===== config.mk =====
export PLATFORM = ihp-sg13g2
export DESIGN_NAME = alu_display_scanner
export DESIGN_NICKNAME = d
export VERILOG_FILES = /design/src/rtl/alu_disp_pkg.sv /design/src/rtl/seg7_encode.sv /design/src/rtl/alu_display_scanner.sv
export SDC_FILE = /design/constraint.sdc
export NUM_CORES = 1
export LEC_CHECK = 0
export BUFFER_PORTS_ARGS = -buffer_cell sg13g2_buf_2
export CAP_MARGIN = 5
export CORE_AREA = 25 25 110 130
export DETAILED_ROUTE_END_ITERATION = 6
export DIE_AREA = 0 0 135 155
export PLACE_DENSITY = 0.82
export SETUP_SLACK_MARGIN = 0.2
export SLEW_MARGIN = 25
export SYNTH_ARGS = -nofsm -noshare
export SYNTH_HDL_FRONTEND = slang
export SYNTH_SLANG_ARGS = --single-unit

===== constraint.sdc =====
create_clock -name mclk -period 3 [get_ports mclk]
set_clock_uncertainty 0.05 [all_clocks]
set_input_delay 0.45 -clock mclk [delete_from_list [all_inputs] [get_ports mclk]]
set_output_delay 0.45 -clock mclk [all_outputs]
set_load 0.05 [all_outputs]

===== src/rtl/alu_disp_pkg.sv =====
// alu_disp_pkg
//   Shared definitions for the ALU result display path:
//   - active-low segment codes, bit order {G,F,E,D,C,B,A};
//   - 5-bit symbol codes consumed by seg7_encode;
//   - disp_word_t, the captured ALU result (tens, units, zero, error);
//   - digit_symbol(), which maps a result word and a digit position to a symbol.
package alu_disp_pkg;

    localparam int NUM_DIGITS = 4;

    // Segment patterns, active-low {G,F,E,D,C,B,A}
    localparam logic [6:0] SEG_BLANK = 7'h7F;
    localparam logic [6:0] SEG_E     = 7'h06;
    localparam logic [6:0] SEG_R     = 7'h2F;
    localparam logic [6:0] SEG_DASH  = 7'h3F;
    localparam logic [6:0] SEG_DIGITS [0:9] = '{
        7'h40, 7'h79, 7'h24, 7'h30, 7'h19,
        7'h12, 7'h02, 7'h78, 7'h00, 7'h10
    };

    // Symbol codes: 0..9 are the decimal digits themselves
    localparam logic [4:0] SYM_E     = 5'd10;
    localparam logic [4:0] SYM_R     = 5'd11;
    localparam logic [4:0] SYM_DASH  = 5'd12;
    localparam logic [4:0] SYM_BLANK = 5'd13;

    typedef struct packed {
        logic [3:0] dec;
        logic [3:0] unis;
        logic       zero;
        logic       error;
    } disp_word_t;

    // A BCD nibble outside 0..9 is shown as a dash
    function automatic logic [4:0] bcd_symbol(input logic [3:0] d);
        return (d > 4'd9) ? SYM_DASH : {1'b0, d};
    endfunction

    // Position 0 is the rightmost digit
    function automatic logic [4:0] digit_symbol(input disp_word_t w, input logic [1:0] idx);
        logic [4:0] sym;
        sym = SYM_BLANK;
        if (w.error) begin
            case (idx)
                2'd0:    sym = SYM_R;
                2'd1:    sym = SYM_R;
                2'd2:    sym = SYM_E;
                default: sym = SYM_BLANK;
            endcase
        end else begin
            case (idx)
                2'd0:    sym = bcd_symbol(w.unis);
                2'd1:    sym = (w.dec == 4'd0) ? SYM_BLANK : bcd_symbol(w.dec);
                default: sym = SYM_BLANK;
            endcase
        end
        return sym;
    endfunction

endpackage


===== src/rtl/seg7_encode.sv =====
// seg7_encode
//   Combinational symbol-to-segment decoder for a common-anode display.
//   Ports:
//     sym  in  5  symbol code (0..9 digit, SYM_E, SYM_R, SYM_DASH, SYM_BLANK)
//     seg  out 7  {G,F,E,D,C,B,A}, active-low; unknown codes render blank
module seg7_encode
    import alu_disp_pkg::*;
(
    input  logic [4:0] sym,
    output logic [6:0] seg
);

    always_comb begin
        seg = SEG_BLANK;
        if (sym <= 5'd9) begin
            seg = SEG_DIGITS[sym[3:0]];
        end else begin
            case (sym)
                SYM_E:    seg = SEG_E;
                SYM_R:    seg = SEG_R;
                SYM_DASH: seg = SEG_DASH;
                default:  seg = SEG_BLANK;
            endcase
        end
    end

endmodule


===== src/rtl/alu_display_scanner.sv =====
// alu_display_scanner
//   Multiplexed 4-digit 7-segment scanner for the ALU result. The result is
//   captured into a pending register on 'load' and moved into the displayed
//   shadow only on the frame wrap (last tick of digit 3), so a frame is never
//   drawn from two different results.
//   Parameters:
//     REFRESH_CNT  mclk cycles each digit stays lit (>= 2)
//     BLINK_DIV    frames per blink half-period (only with ERR_BLINK_EN)
//   Ports:
//     mclk         in   1  clock
//     rst          in   1  synchronous reset, active-high
//     load         in   1  capture strobe for dec_bin/unis_bin/zero/error
//     dec_bin      in   4  tens digit, BCD
//     unis_bin     in   4  units digit, BCD
//     zero         in   1  ALU zero flag
//     error        in   1  ALU error flag
//     ready        out  1  high when no capture is waiting for the wrap
//     select_disp  out  4  anodes, active-low, bit0 = rightmost digit
//     seg          out  7  {G,F,E,D,C,B,A}, active-low
//     zero_led     out  1  zero flag of the displayed result
//   Build option:
//     ERR_BLINK_EN  when defined, an error result blinks: all anodes are
//                   turned off for BLINK_DIV frames, on for BLINK_DIV frames.
module alu_display_scanner
    import alu_disp_pkg::*;
#(
    parameter int REFRESH_CNT = 50000,
    parameter int BLINK_DIV   = 32
) (
    input  logic       mclk,
    input  logic       rst,
    input  logic       load,
    input  logic [3:0] dec_bin,
    input  logic [3:0] unis_bin,
    input  logic       zero,
    input  logic       error,
    output logic       ready,
    output logic [3:0] select_disp,
    output logic [6:0] seg,
    output logic       zero_led
);

    localparam int              TICK_W    = $clog2(REFRESH_CNT);
    localparam logic [TICK_W-1:0] TICK_LAST = TICK_W'(REFRESH_CNT - 1);

    logic [TICK_W-1:0] tick_cnt_reg;
    logic [1:0]        dig_idx_reg;
    logic              pend_flag_reg;
    disp_word_t        pend_word_reg;
    disp_word_t        shadow_reg;
    logic [3:0]        select_disp_reg;
    logic [6:0]        seg_reg;

    disp_word_t        in_word;
    logic              tick_end;
    logic              frame_end;
    logic              blank_all;
    logic [3:0]        anode_onehot;
    logic [6:0]        digit_seg [NUM_DIGITS];

    assign in_word   = '{dec: dec_bin, unis: unis_bin, zero: zero, error: error};
    assign tick_end  = (tick_cnt_reg == TICK_LAST);
    assign frame_end = tick_end && (dig_idx_reg == 2'd3);

    // One decoder per digit position, all fed from the shadow; the scan
    // index only picks which one reaches the output register.
    genvar gi;
    generate
        for (gi = 0; gi < NUM_DIGITS; gi++) begin : g_digit
            logic [4:0] sym;
            assign sym = digit_symbol(shadow_reg, 2'(gi));
            seg7_encode u_enc (
                .sym (sym),
                .seg (digit_seg[gi])
            );
        end
    endgenerate

    assign anode_onehot = 4'b0001 << dig_idx_reg;

    always_ff @(posedge mclk) begin
        if (rst) begin
            tick_cnt_reg    <= '0;
            dig_idx_reg     <= 2'd0;
            pend_flag_reg   <= 1'b0;
            pend_word_reg   <= '0;
            shadow_reg      <= '0;
            select_disp_reg <= 4'b1111;
            seg_reg         <= SEG_BLANK;
        end else begin
            tick_cnt_reg <= tick_end ? '0 : tick_cnt_reg + TICK_W'(1);
            if (tick_end) begin
                dig_idx_reg <= dig_idx_reg + 2'd1;
            end

            // A load on the wrap edge bypasses the pending register so the
            // new result appears in the very frame that starts now.
            if (frame_end) begin
                if (load) begin
                    shadow_reg <= in_word;
                end else if (pend_flag_reg) begin
                    shadow_reg <= pend_word_reg;
                end
                pend_flag_reg <= 1'b0;
            end else if (load) begin
                pend_word_reg <= in_word;
                pend_flag_reg <= 1'b1;
            end

            select_disp_reg <= blank_all ? 4'b1111 : ~anode_onehot;
            seg_reg         <= digit_seg[dig_idx_reg];
        end
    end

`ifdef ERR_BLINK_EN
    localparam int FRAME_W = (BLINK_DIV > 1) ? $clog2(BLINK_DIV) : 1;
    localparam logic [FRAME_W-1:0] FRAME_LAST = FRAME_W'(BLINK_DIV - 1);

    logic [FRAME_W-1:0] frame_cnt_reg;
    logic               blink_on_reg;

    always_ff @(posedge mclk) begin
        if (rst) begin
            frame_cnt_reg <= '0;
            blink_on_reg  <= 1'b1;
        end else if (frame_end) begin
            if (frame_cnt_reg == FRAME_LAST) begin
                frame_cnt_reg <= '0;
                blink_on_reg  <= ~blink_on_reg;
            end else begin
                frame_cnt_reg <= frame_cnt_reg + FRAME_W'(1);
            end
        end
    end

    assign blank_all = shadow_reg.error && !blink_on_reg;
`else
    logic unused_blink_div;
    assign unused_blink_div = (BLINK_DIV > 0);
    assign blank_all        = 1'b0;
`endif

    assign ready       = ~pend_flag_reg;
    assign select_disp = select_disp_reg;
    assign seg         = seg_reg;
    assign zero_led    = shadow_reg.zero;

endmodule

==> results of run 1 <==
[critical path: cells and delay by family (launching register included)]
kind / cells / cell delay, ps
buffers and inverters: 2 / 400
AOI/OAI and AO/OA: 1 / 340
and+or+nand+nor: 3 / 580
DFF: 1 / 240
[through the flow]
| step | util, % | total power, W | std cells | setup slack (ps) |
|---|---|---|---|---|
| floorplan | - | 0.000980 | 400 | 1690 |
| global placement | 69.1 | 0.00100 | 431 | 1360 |
| detailed placement | 69.1 | 0.00100 | 431 | 1280 |
| CTS | 71.0 | 0.00127 | 446 | 1260 |
| global route | 71.0 | 0.00131 | 446 | 1070 |
| finish | 71.0 | 0.00126 | 446 | 1280 |
[where the power goes]
| group | total, W | internal (W) | switching (W) |
|---|---|---|---|
| combinational | 0.0000777 | 0.0000278 | 0.0000499 |
| clock | 0.000271 | 0.000117 | 0.000154 |
| sequential | 0.000915 | 0.000909 | 0.00000673 |
[cell type report]
| type | instances | area [sq um] |
|---|---|---|
| Multi-Input combinational cell | 263 | 2620 |
| Fill cell | 440 | 2500 |
| Sequential cell | 50 | 2450 |
| Timing Repair Buffer | 60 | 481 |
| Tie cell | 50 | 363 |
| Clock buffer | 9 | 131 |
| Inverter | 8 | 43.5 |
| Clock inverter | 6 | 32.7 |
[cell usage in the layout (no fill, tap or decap), types with 10 or more instances in the layout]
| master | Yosys | routed |
|---|---|---|
| nand3_1 | 16 | 16 |
| inv_1 | 8 | 14 |
| nand2b_1 | 15 | 15 |
| nor2_1 | 44 | 44 |
| a21oi_1 | 15 | 15 |
| mux2_1 | 12 | 12 |
| buf_1 | 25 | 35 |
| nand2_1 | 31 | 31 |
| dfrbpq_1 | 50 | 50 |
| nor2b_1 | 17 | 17 |
| or4_1 | 12 | 12 |
| nand4_1 | 14 | 14 |
| o21ai_1 | 28 | 28 |
| tiehi | 1 | 50 |
| xnor2_1 | 10 | 10 |
| buf_2 | 1 | 25 |
[logic make-up after synthesis]
family	count (synthesis)	synth area share, %
muxes	12	4.07
DFF	50	45.8
other	1	0.136
buffers and inverters	37	5.19
xor gates and xnor gates	15	4.07
AOI/OAI and AO/OA	55	10.0
and+or+nand+nor	181	30.8
[path summary, 6_finish.rpt]
kind	to	slack, ps	cells after the start
worst max-delay path	tick_cnt_reg[2]$_SDFF_PP0_	1280	6
worst min-delay path	tick_cnt_reg[15]$_SDFF_PP0_	280	2
worst max register to register	tick_cnt_reg[2]$_SDFF_PP0_	1280	6
worst min register to register	tick_cnt_reg[15]$_SDFF_PP0_	280	2
[metal layers]
layer   wire length (um)  vias up  GRT usage [%]
Metal5                 0        -              0
Metal2              5350     1128           17.4
Metal4               228        0         0.0878
Metal3              3520       38           8.43
Metal1                 -     1386              -
==> out/qor.txt, run 1 <==
Outcome -> completed
CTS tree -> built
Top-count cell post-synth -> dfrbpq_1
Worst Setup SP -> tick_cnt_reg[0]$_SDFF_PP0_
DP HPWL -> 6990 um
Fin crit share -> 57.3%
Gate Count Post-Synth -> 351
Largest cells by area after synthesis -> dfrbpq_1, nor2_1, o21ai_1, nand2_1, mux2_1
Post-Syn Area -> 5350 sq um
I/O pins -> 26
Final nets -> 455
Vias in the first global route -> 2431
DRT antenna net count -> 0
DR WL/cell -> 20.4 um
Max-fanout violation count -> 0
Height of the chip -> 155 um
Total GRT Usage -> 6.23%
Post-CTS setup buffer count -> 0
Core area -> 8620 sq um
Resize count post-CTS -> 0
Leading register cell type out of synthesis -> dfrbpq_1
Final hold slack -> 278 ps
Final Hold Fails -> 0
Worst-Skew Late Latency -> 230 ps
Leak -> 177 nW
Worst path cell trace -> nand4_1 > or4_1 > buf_1 > o21ai_1 > buf_1 > nor2_1
Pwr/cell area -> 207 nW/um^2
Yosys warns -> 1
Hold_sp -> tick_cnt_reg[15]$_SDFF_PP0_
Die width -> 135 um
Peak Freq -> 581 MHz
Fin. max-slew vios -> 0
Origin of the critical flop-to-flop path -> tick_cnt_reg[0]$_SDFF_PP0_
Number of CTS-inserted buffers -> 9
Count of final setup violators -> 0
Setup TNS Final -> 0 ps
Final instance area -> 6120 sq um
CP peak stage delay -> 340 ps
Crit-path slowest cell -> o21ai_1
Starting density of the core -> 62.1%
Top-area cell type share of the netlist area -> 45.8%
H-tree Lvls -> 3
Clock root buffer -> buf_4
Clk sink count -> 50
CP Class -> flop to flop
Worst EP required -> 3060 ps
Hold Path Class -> flop to flop
Clk pin slew, worst setup/hold paths -> 50 ps
Most used cell, CP -> buf_1
Initial DRC count -> 249
Yosys cell types -> 27
Peak VDD IR -> 3.07 mV
Via-to-Cell Ratio -> 5.72
Initial DRT Pass Iterations -> 4
Crit. End Element -> flop
Register area share after synthesis -> 45.8%
Slew @ Worst Pin -> 413 ps
Clock Path Buffers -> 2
IO Port Bufs -> 25
Largest net degree at the start of global routing -> 9
Die area -> 20900 sq um
Max_slew headroom -> 83.5%
Vias -> 2552
TAP cells -> 0
Final wirelength -> 9100 um
Hold Buf Count CTS -> 0
RSZ-0062 raised after global routing -> no
Remaining DRCs -> 0
Post-Syn Area per Cell -> 15.2 sq um
Max FFs per register -> 16
Antenna cells -> 0
Placed cell areas -> 5950 sq um
Layout area overhead -> 14.3%
CP Launch Type -> flop
Layout cell share with drive strength beyond 1 -> 7.62%
Fin crit period -> 1720 ps
Area leader, netlist -> dfrbpq_1
Row count -> 27
Worst-path fanout max -> 8
Flop and latch count out of synthesis -> 50
CP arrival -> 1780 ps
Initial antenna violation count -> 0
Final GP Congestion -> 0.495
Max-Cap Viols -> 0
First-pass GRT wire length -> 14900 um
Total gr overflow -> 0
Synth top cells by count -> dfrbpq_1, nor2_1, nand2_1
Power figures use the tool's default switching activity.
==> inputs of run 2 (changes only) <==
--- a/config.mk
+++ b/config.mk
@@ -7,10 +7,10 @@
 export LEC_CHECK = 0
 export BUFFER_PORTS_ARGS = -buffer_cell sg13g2_buf_2
 export CAP_MARGIN = 5
-export CORE_AREA = 25 25 110 130
+export CORE_AREA = 25 25 113 133
 export DETAILED_ROUTE_END_ITERATION = 6
-export DIE_AREA = 0 0 135 155
-export PLACE_DENSITY = 0.82
+export DIE_AREA = 0 0 138 158
+export PLACE_DENSITY = 0.77
 export SETUP_SLACK_MARGIN = 0.2
 export SLEW_MARGIN = 25
 export SYNTH_ARGS = -nofsm -noshare
==> constraint.sdc (replaced) <==
create_clock -name mclk -period 1.7 [get_ports mclk]
set_clock_uncertainty 0.05 [all_clocks]
set_input_delay 0.255 -clock mclk [delete_from_list [all_inputs] [get_ports mclk]]
set_output_delay 0.255 -clock mclk [all_outputs]
set_load 0.05 [all_outputs]
==> run 2 against run 1 <==
- clock power grew 69%
- final area grew 0.74%
- non-clock buffer count increased by 5
- register-to-register slack got worse by 1000 ps
- critical endpoint is now pend_word_reg[2]$_SDFFE_PP0P_
- sequential cell count unchanged
- hold slack worse by 160 ps
- wire length shrank 2.9%
- first-iteration DRC count grew 3.6%
- sequential share of layout area shrank 0.29 points
- clock-buffer cell count stayed put
==> out/qor.txt, run 2 (synthesis gave the netlist of run 1 again) <==
Clock root buffer -> buf_4
Worst path cell trace -> nand4_1 > or4_1 > buf_1 > buf_2 > buf_1 > or4_1 > nand3_1
Max FFs per register -> 16
Max-fanout violation count -> 0
DRT antenna net count -> 0
Slew @ Worst Pin -> 351 ps
Number of CTS-inserted buffers -> 9
Max-Cap Viols -> 0
Die width -> 138 um
Hold Buf Count CTS -> 0
Final Hold Fails -> 0
Starting density of the core -> 57.9%
Via-to-Cell Ratio -> 5.65
Pwr/cell area -> 359 nW/um^2
First-pass GRT wire length -> 14600 um
Clock Path Buffers -> 2
Hold Path Class -> primary input to flop
RSZ-0062 raised after global routing -> no
Total gr overflow -> 0
Total GRT Usage -> 5.76%
Initial DRC count -> 258
Count of final setup violators -> 0
Clk pin slew, worst setup/hold paths -> 50 ps
Worst-path fanout max -> 7
Peak VDD IR -> 2.76 mV
Worst EP required -> 1760 ps
TAP cells -> 0
Cell family with most CP delay -> simple AND/OR/NAND/NOR gates
Final hold slack -> 120 ps
CP Launch Type -> flop
CTS tree -> built
IO Port Bufs -> 25
Fin crit share -> 83.6%
Crit-path slowest cell -> dfrbpq_1
Commonest cells after routing, fill and taps aside -> dfrbpq_1, tiehi, nor2_1
Buf/Inv on CP -> 3
Row count -> 28
Core area -> 9250 sq um
H-tree Lvls -> 3
Initial DRT Pass Iterations -> 5
CP arrival -> 1490 ps
Layout area overhead -> 15.2%
Height of the chip -> 158 um
Comb pwr share -> 6.1%
Setup TNS Final -> 0 ps
Final wirelength -> 8830 um
Final nets -> 460
FILL cells -> 463
CP peak stage delay -> 230 ps
Leak -> 218 nW
Peak Freq -> 704 MHz
Max_slew headroom -> 86.0%
Worst-Skew Late Latency -> 230 ps
Crit. End Element -> flop
Die area -> 21800 sq um
Layout cell share with drive strength beyond 1 -> 7.98%
Final GP Congestion -> 0.464
R2R setup slack -> 280 ps
Clk sink count -> 50
Remaining DRCs -> 0
Flop pwr share -> 73.1%
Fin. max-slew vios -> 0
Sw power -> 0.000351 W
Vias -> 2549
Largest net degree at the start of global routing -> 9
Clk pwr share -> 20.7%
I/O pins -> 26
P_int -> 0.00186 W
DP HPWL -> 6910 um
Switch share -> 15.9%
CP Class -> flop to flop
Antenna cells -> 0
DR WL/cell -> 19.6 um
Vias in the first global route -> 2434
Fin crit period -> 1420 ps
Initial antenna violation count -> 0
Outcome -> completed
## run 2: worst paths after layout
path | startpoint | endpoint | depth (start not counted)
worst max-delay path | tick_cnt_reg[1]$_SDFF_PP0_ | pend_word_reg[2]$_SDFFE_PP0P_ | 7
worst min-delay path | rst | tick_cnt_reg[3]$_SDFF_PP0_ | 2
worst max register to register | tick_cnt_reg[1]$_SDFF_PP0_ | pend_word_reg[2]$_SDFFE_PP0P_ | 7
worst min register to register | tick_cnt_reg[15]$_SDFF_PP0_ | tick_cnt_reg[15]$_SDFF_PP0_ | 2
## run 2: final cells by class
class	count	area [sq um]	area share, %
tie	50	363	5.89
multi-input combinational	263	2620	42.5
clock inverter	6	32.7	0.530
sequential	50	2450	39.7
timing repair buffer	65	526	8.54
clock buffer	9	131	2.12
inverter	8	43.5	0.707
## run 2: timing repair
item	in CTS	in global routing
endpoints found under the hold margin	0	0
endpoints found under the setup margin	0	12
setup buffers	0	1
resized for setup	0	1
## run 2: power groups by stage
stage	clock [W]	sequential [W]	combinational (W)
after floorplan	0	0.00165	0.0000807
after global placement	0	0.00164	0.000132
after detailed placement	0	0.00164	0.000134
after CTS	0.000482	0.00162	0.000135
after global routing	0.000524	0.00162	0.000152
final	0.000458	0.00162	0.000135
## run 2: routing by layer
layer	track usage, %	share of wire, %	wire length (um)	vias up
Metal3	7.36	39	3430	64
Metal4	0.0858	3.7	329	0
Metal5	0	0	0	-
Metal1	-	-	-	1395
Metal2	16.9	57	5070	1090
## run 2: stage by stage
step	total power, W	instance area (sq um)	util [%]	instances	worst slack [ps]
after floorplan	0.00173	5710	-	400	390
after global placement	0.00177	5990	64.8	435	294
after detailed placement	0.00177	5990	64.8	435	241
after CTS	0.00223	6150	66.6	450	225
after global routing	0.00229	6160	66.7	451	202
final	0.00221	6160	66.7	451	279
==> inputs of run 3 (changes only) <==
--- a/config.mk
+++ b/config.mk
@@ -5,12 +5,13 @@
 export SDC_FILE = /design/constraint.sdc
 export NUM_CORES = 1
 export LEC_CHECK = 0
+export ABC_AREA = 1
 export BUFFER_PORTS_ARGS = -buffer_cell sg13g2_buf_2
 export CAP_MARGIN = 5
-export CORE_AREA = 25 25 113 133
+export CORE_AREA = 25 25 107 127
 export DETAILED_ROUTE_END_ITERATION = 6
-export DIE_AREA = 0 0 138 158
-export PLACE_DENSITY = 0.77
+export DIE_AREA = 0 0 132 152
+export PLACE_DENSITY = 0.76
 export SETUP_SLACK_MARGIN = 0.2
 export SLEW_MARGIN = 25
 export SYNTH_ARGS = -nofsm -noshare
==> constraint.sdc (replaced) <==
create_clock -name mclk -period 1.45 [get_ports mclk]
set_clock_uncertainty 0.05 [all_clocks]
set_input_delay 0.2175 -clock mclk [delete_from_list [all_inputs] [get_ports mclk]]
set_output_delay 0.2175 -clock mclk [all_outputs]
set_load 0.05 [all_outputs]
==> run 3 against run 2 <==
- the run now ends with negative setup slack unresolved
- clock-buffer cell count is the same
- sequential cell count is the same
- largest power group unchanged
- core utilization grew 13 points
- combinational power grew 21%
- fmax shrank 2.8%
- cell count grew 4.0%
- final area grew 2.5%
- sequential share of layout area shrank 0.84 points
- largest cell class is now sequential cells
- hold slack gained 15 ps
==> out/qor.txt, run 3 <==
Layout cell share with drive strength beyond 1 -> 25.2%
Largest net degree at the start of global routing -> 9
Layout area overhead -> 38.6%
Final Hold Fails -> 0
Clock Path Buffers -> 2
Metal2 Wirelength -> 4470 um
Worst path cell trace -> nand2_2 > nor3_2 > nand4_1 > nor3_2 > nand4_1 > nor3_2 > nand3_1 > nand2_1 > nor2b_2
Switch share -> 15.7%
Area leader, netlist -> dfrbpq_1
DP HPWL -> 5490 um
Pwr/cell area -> 409 nW/um^2
Starting density of the core -> 57.2%
Clk pwr share -> 20.8%
Worst-Skew Late Latency -> 230 ps
CTS tree -> built
Non-Filler Instances -> 469
Post-Syn Area per Cell -> 14.8 sq um
Height of the chip -> 152 um
Final worst slack -> -11.9 ps
Top-area cell type share of the netlist area -> 53.7%
Inst Count DP -> 409
IO Port Bufs -> 25
Outcome -> finished with violations
CP arrival -> 1530 ps
Crit. End Element -> flop
P_int -> 0.00218 W
Core area -> 7970 sq um
Worst EP required -> 1520 ps
Slew @ Worst Pin -> 198 ps
Via-to-Cell Ratio -> 5.35
Peak Freq -> 684 MHz
Metal4 WL -> 573 um
Count of final setup violators -> 2
Vias -> 2510
Max_slew headroom -> 92.1%
Worst flop-to-flop path endpoint -> tick_cnt_reg[15]$_SDFF_PP0_
Sw power -> 0.000404 W
Hold endpoint -> dig_idx_reg[1]$_SDFFE_PP0P_
Initial DRC count -> 181
Initial antenna violation count -> 0
DRT antenna net count -> 0
Die width -> 132 um
I/O pins -> 26
Clk sink count -> 50
Max FFs per register -> 16
Register area share after synthesis -> 53.7%
Total gr overflow -> 0
Total GRT Usage -> 5.30%
FILL cells -> 314
RSZ-0062 raised after global routing -> yes
DR WL/cell -> 18.2 um
Flop and latch count out of synthesis -> 50
Clock root buffer -> buf_4
Fin crit period -> 1460 ps
Synth top cells by count -> inv_1, dfrbpq_1, o21ai_1
First-pass GRT wire length -> 12300 um
Crit-path slowest cell -> dfrbpq_2
Max-fanout violation count -> 0
Hold Path Cell Cnt -> 2
Flop pwr share -> 72.9%
CP Class -> flop to flop
CP Launch Type -> flop
Comb pwr share -> 6.3%
R2R setup slack -> -10 ps
Clk pin slew, worst setup/hold paths -> 50 ps
Yosys cell types -> 22
Final hold slack -> 134 ps
H-tree Lvls -> 3
Hold_sp -> rst
FF-to-FF path depth -> 9
Gate Count Post-Synth -> 309
Top-count cell post-synth -> inv_1
TAP cells -> 0
Number of CTS-inserted buffers -> 9
Fin. max-slew vios -> 0
Fin crit share -> 101%
Yosys warns -> 1
Worst-path fanout max -> 4
Max-Cap Viols -> 0
Initial DRT Pass Iterations -> 4
Commonest cells after routing, fill and taps aside -> buf_1, tiehi, inv_1
Largest cells by area after synthesis -> dfrbpq_1, o21ai_1, inv_1, nor2_1, a21oi_1
Most used cell, CP -> nor3_2
Final wirelength -> 8540 um
Antenna cells -> 0
Leak -> 148 nW
Row count -> 26
Post-Syn Area -> 4560 sq um
Vias in the first global route -> 2285
Most common library cell in the layout ignoring fill and taps -> buf_1
CP peak stage delay -> 200 ps
Failing checks -> negative setup slack
Die area -> 20100 sq um
Leading register cell type out of synthesis -> dfrbpq_1
Remaining DRCs -> 0
Peak VDD IR -> 3.69 mV
Final GP Congestion -> 0.496
Hold Buf Count CTS -> 0
Final nets -> 478
Metal3 WL -> 3500 um
Hold Path Class -> primary input to flop
Origin of the critical flop-to-flop path -> tick_cnt_reg[1]$_SDFF_PP0_
## run 3: cell count changes in the layout (fill, tap and decap cells not counted), moves of 14 or more
cell | before | now
nand2b_1 | 15 | 1
buf_1 | 38 | 65
nor2b_1 | 17 | 3
nor2_2 | 0 | 14
nor3_2 | 0 | 21
inv_1 | 14 | 49
nor2_1 | 44 | 21
## run 3: stage by stage
step | area (sq um) | setup TNS, ps | power [W] | util, % | setup WS [ps]
floorplan | 4920 | 0 | 0.00199 | - | 88.3
global placement | 5370 | 0 | 0.00203 | 67.3 | 76.2
detailed placement | 5370 | 0 | 0.00204 | 67.3 | 17.3
CTS | 5720 | 0 | 0.00258 | 71.7 | 22.6
global route | 6320 | -815 | 0.00267 | 79.2 | -132
finish | 6320 | -20.6 | 0.00258 | 79.2 | -11.9
## run 3: cells by family after synthesis
kind of cell    share of synthesized area [%]
compound gates                           14.6
xor+xnor                                0.318
flops                                    53.7
other cells                             0.159
buf+inv                                  7.96
simple gates                             23.2
## run 3: area by class of cell
type	instances	area [sq um]	share of cell area (%)
clock inverters	6	32.7	0.517
multi-input cells	195	2010	31.8
tie cells	50	363	5.75
flip-flops and latches	50	2460	38.9
repair buffers	107	1010	16.0
clock buffers	9	131	2.07
inverters	52	314	4.97
## run 3: layer usage
layer | up-vias | track usage [%] | part of all wire (%)
Metal5 | - | 0 | 0
Metal4 | 0 | 0 | 6.7
Metal3 | 102 | 8.33 | 41
Metal2 | 1079 | 13.4 | 52
Metal1 | 1329 | - | -
## run 3: worst max-delay path by stage
stage	startpoint	end	slack, ps	cells past startpoint
final	tick_cnt_reg[1]$_SDFF_PP0_	tick_cnt_reg[15]$_SDFF_PP0_	-10	9
after global routing	tick_cnt_reg[0]$_SDFF_PP0_	tick_cnt_reg[15]$_SDFF_PP0_	-130	9
after CTS	tick_cnt_reg[1]$_SDFF_PP0_	pend_word_reg[4]$_SDFFE_PP0P_	20	10
after detailed placement	tick_cnt_reg[14]$_SDFF_PP0_	pend_word_reg[5]$_SDFFE_PP0P_	20	10
after global placement	tick_cnt_reg[14]$_SDFF_PP0_	shadow_reg[8]$_SDFFE_PP0P_	80	10
after floorplan	tick_cnt_reg[0]$_SDFF_PP0_	tick_cnt_reg[15]$_SDFF_PP0_	90	9
## run 3: power by group through the flow
stage          Sequential, W  Clock, W  Combinational [W]
6_report             0.00188  0.000537           0.000163
5_1_grt              0.00188  0.000609           0.000181
4_1_cts              0.00188  0.000561           0.000135
3_5_place_dp         0.00191         0           0.000130
3_3_place_gp         0.00190         0           0.000129
2_1_floorplan        0.00192         0          0.0000688
## run 3: worst max-delay path, delay by kind of cell (launching register included)
kind	cells	cell delay (ps)
simple gates	9	1110
flops	1	200
## run 3: what timing repair did
action,CTS,global route
setup endpoints to repair,36,43
pin swaps,9,27
resized for setup,10,74
setup buffers,20,25
hold endpoints to repair,0,0
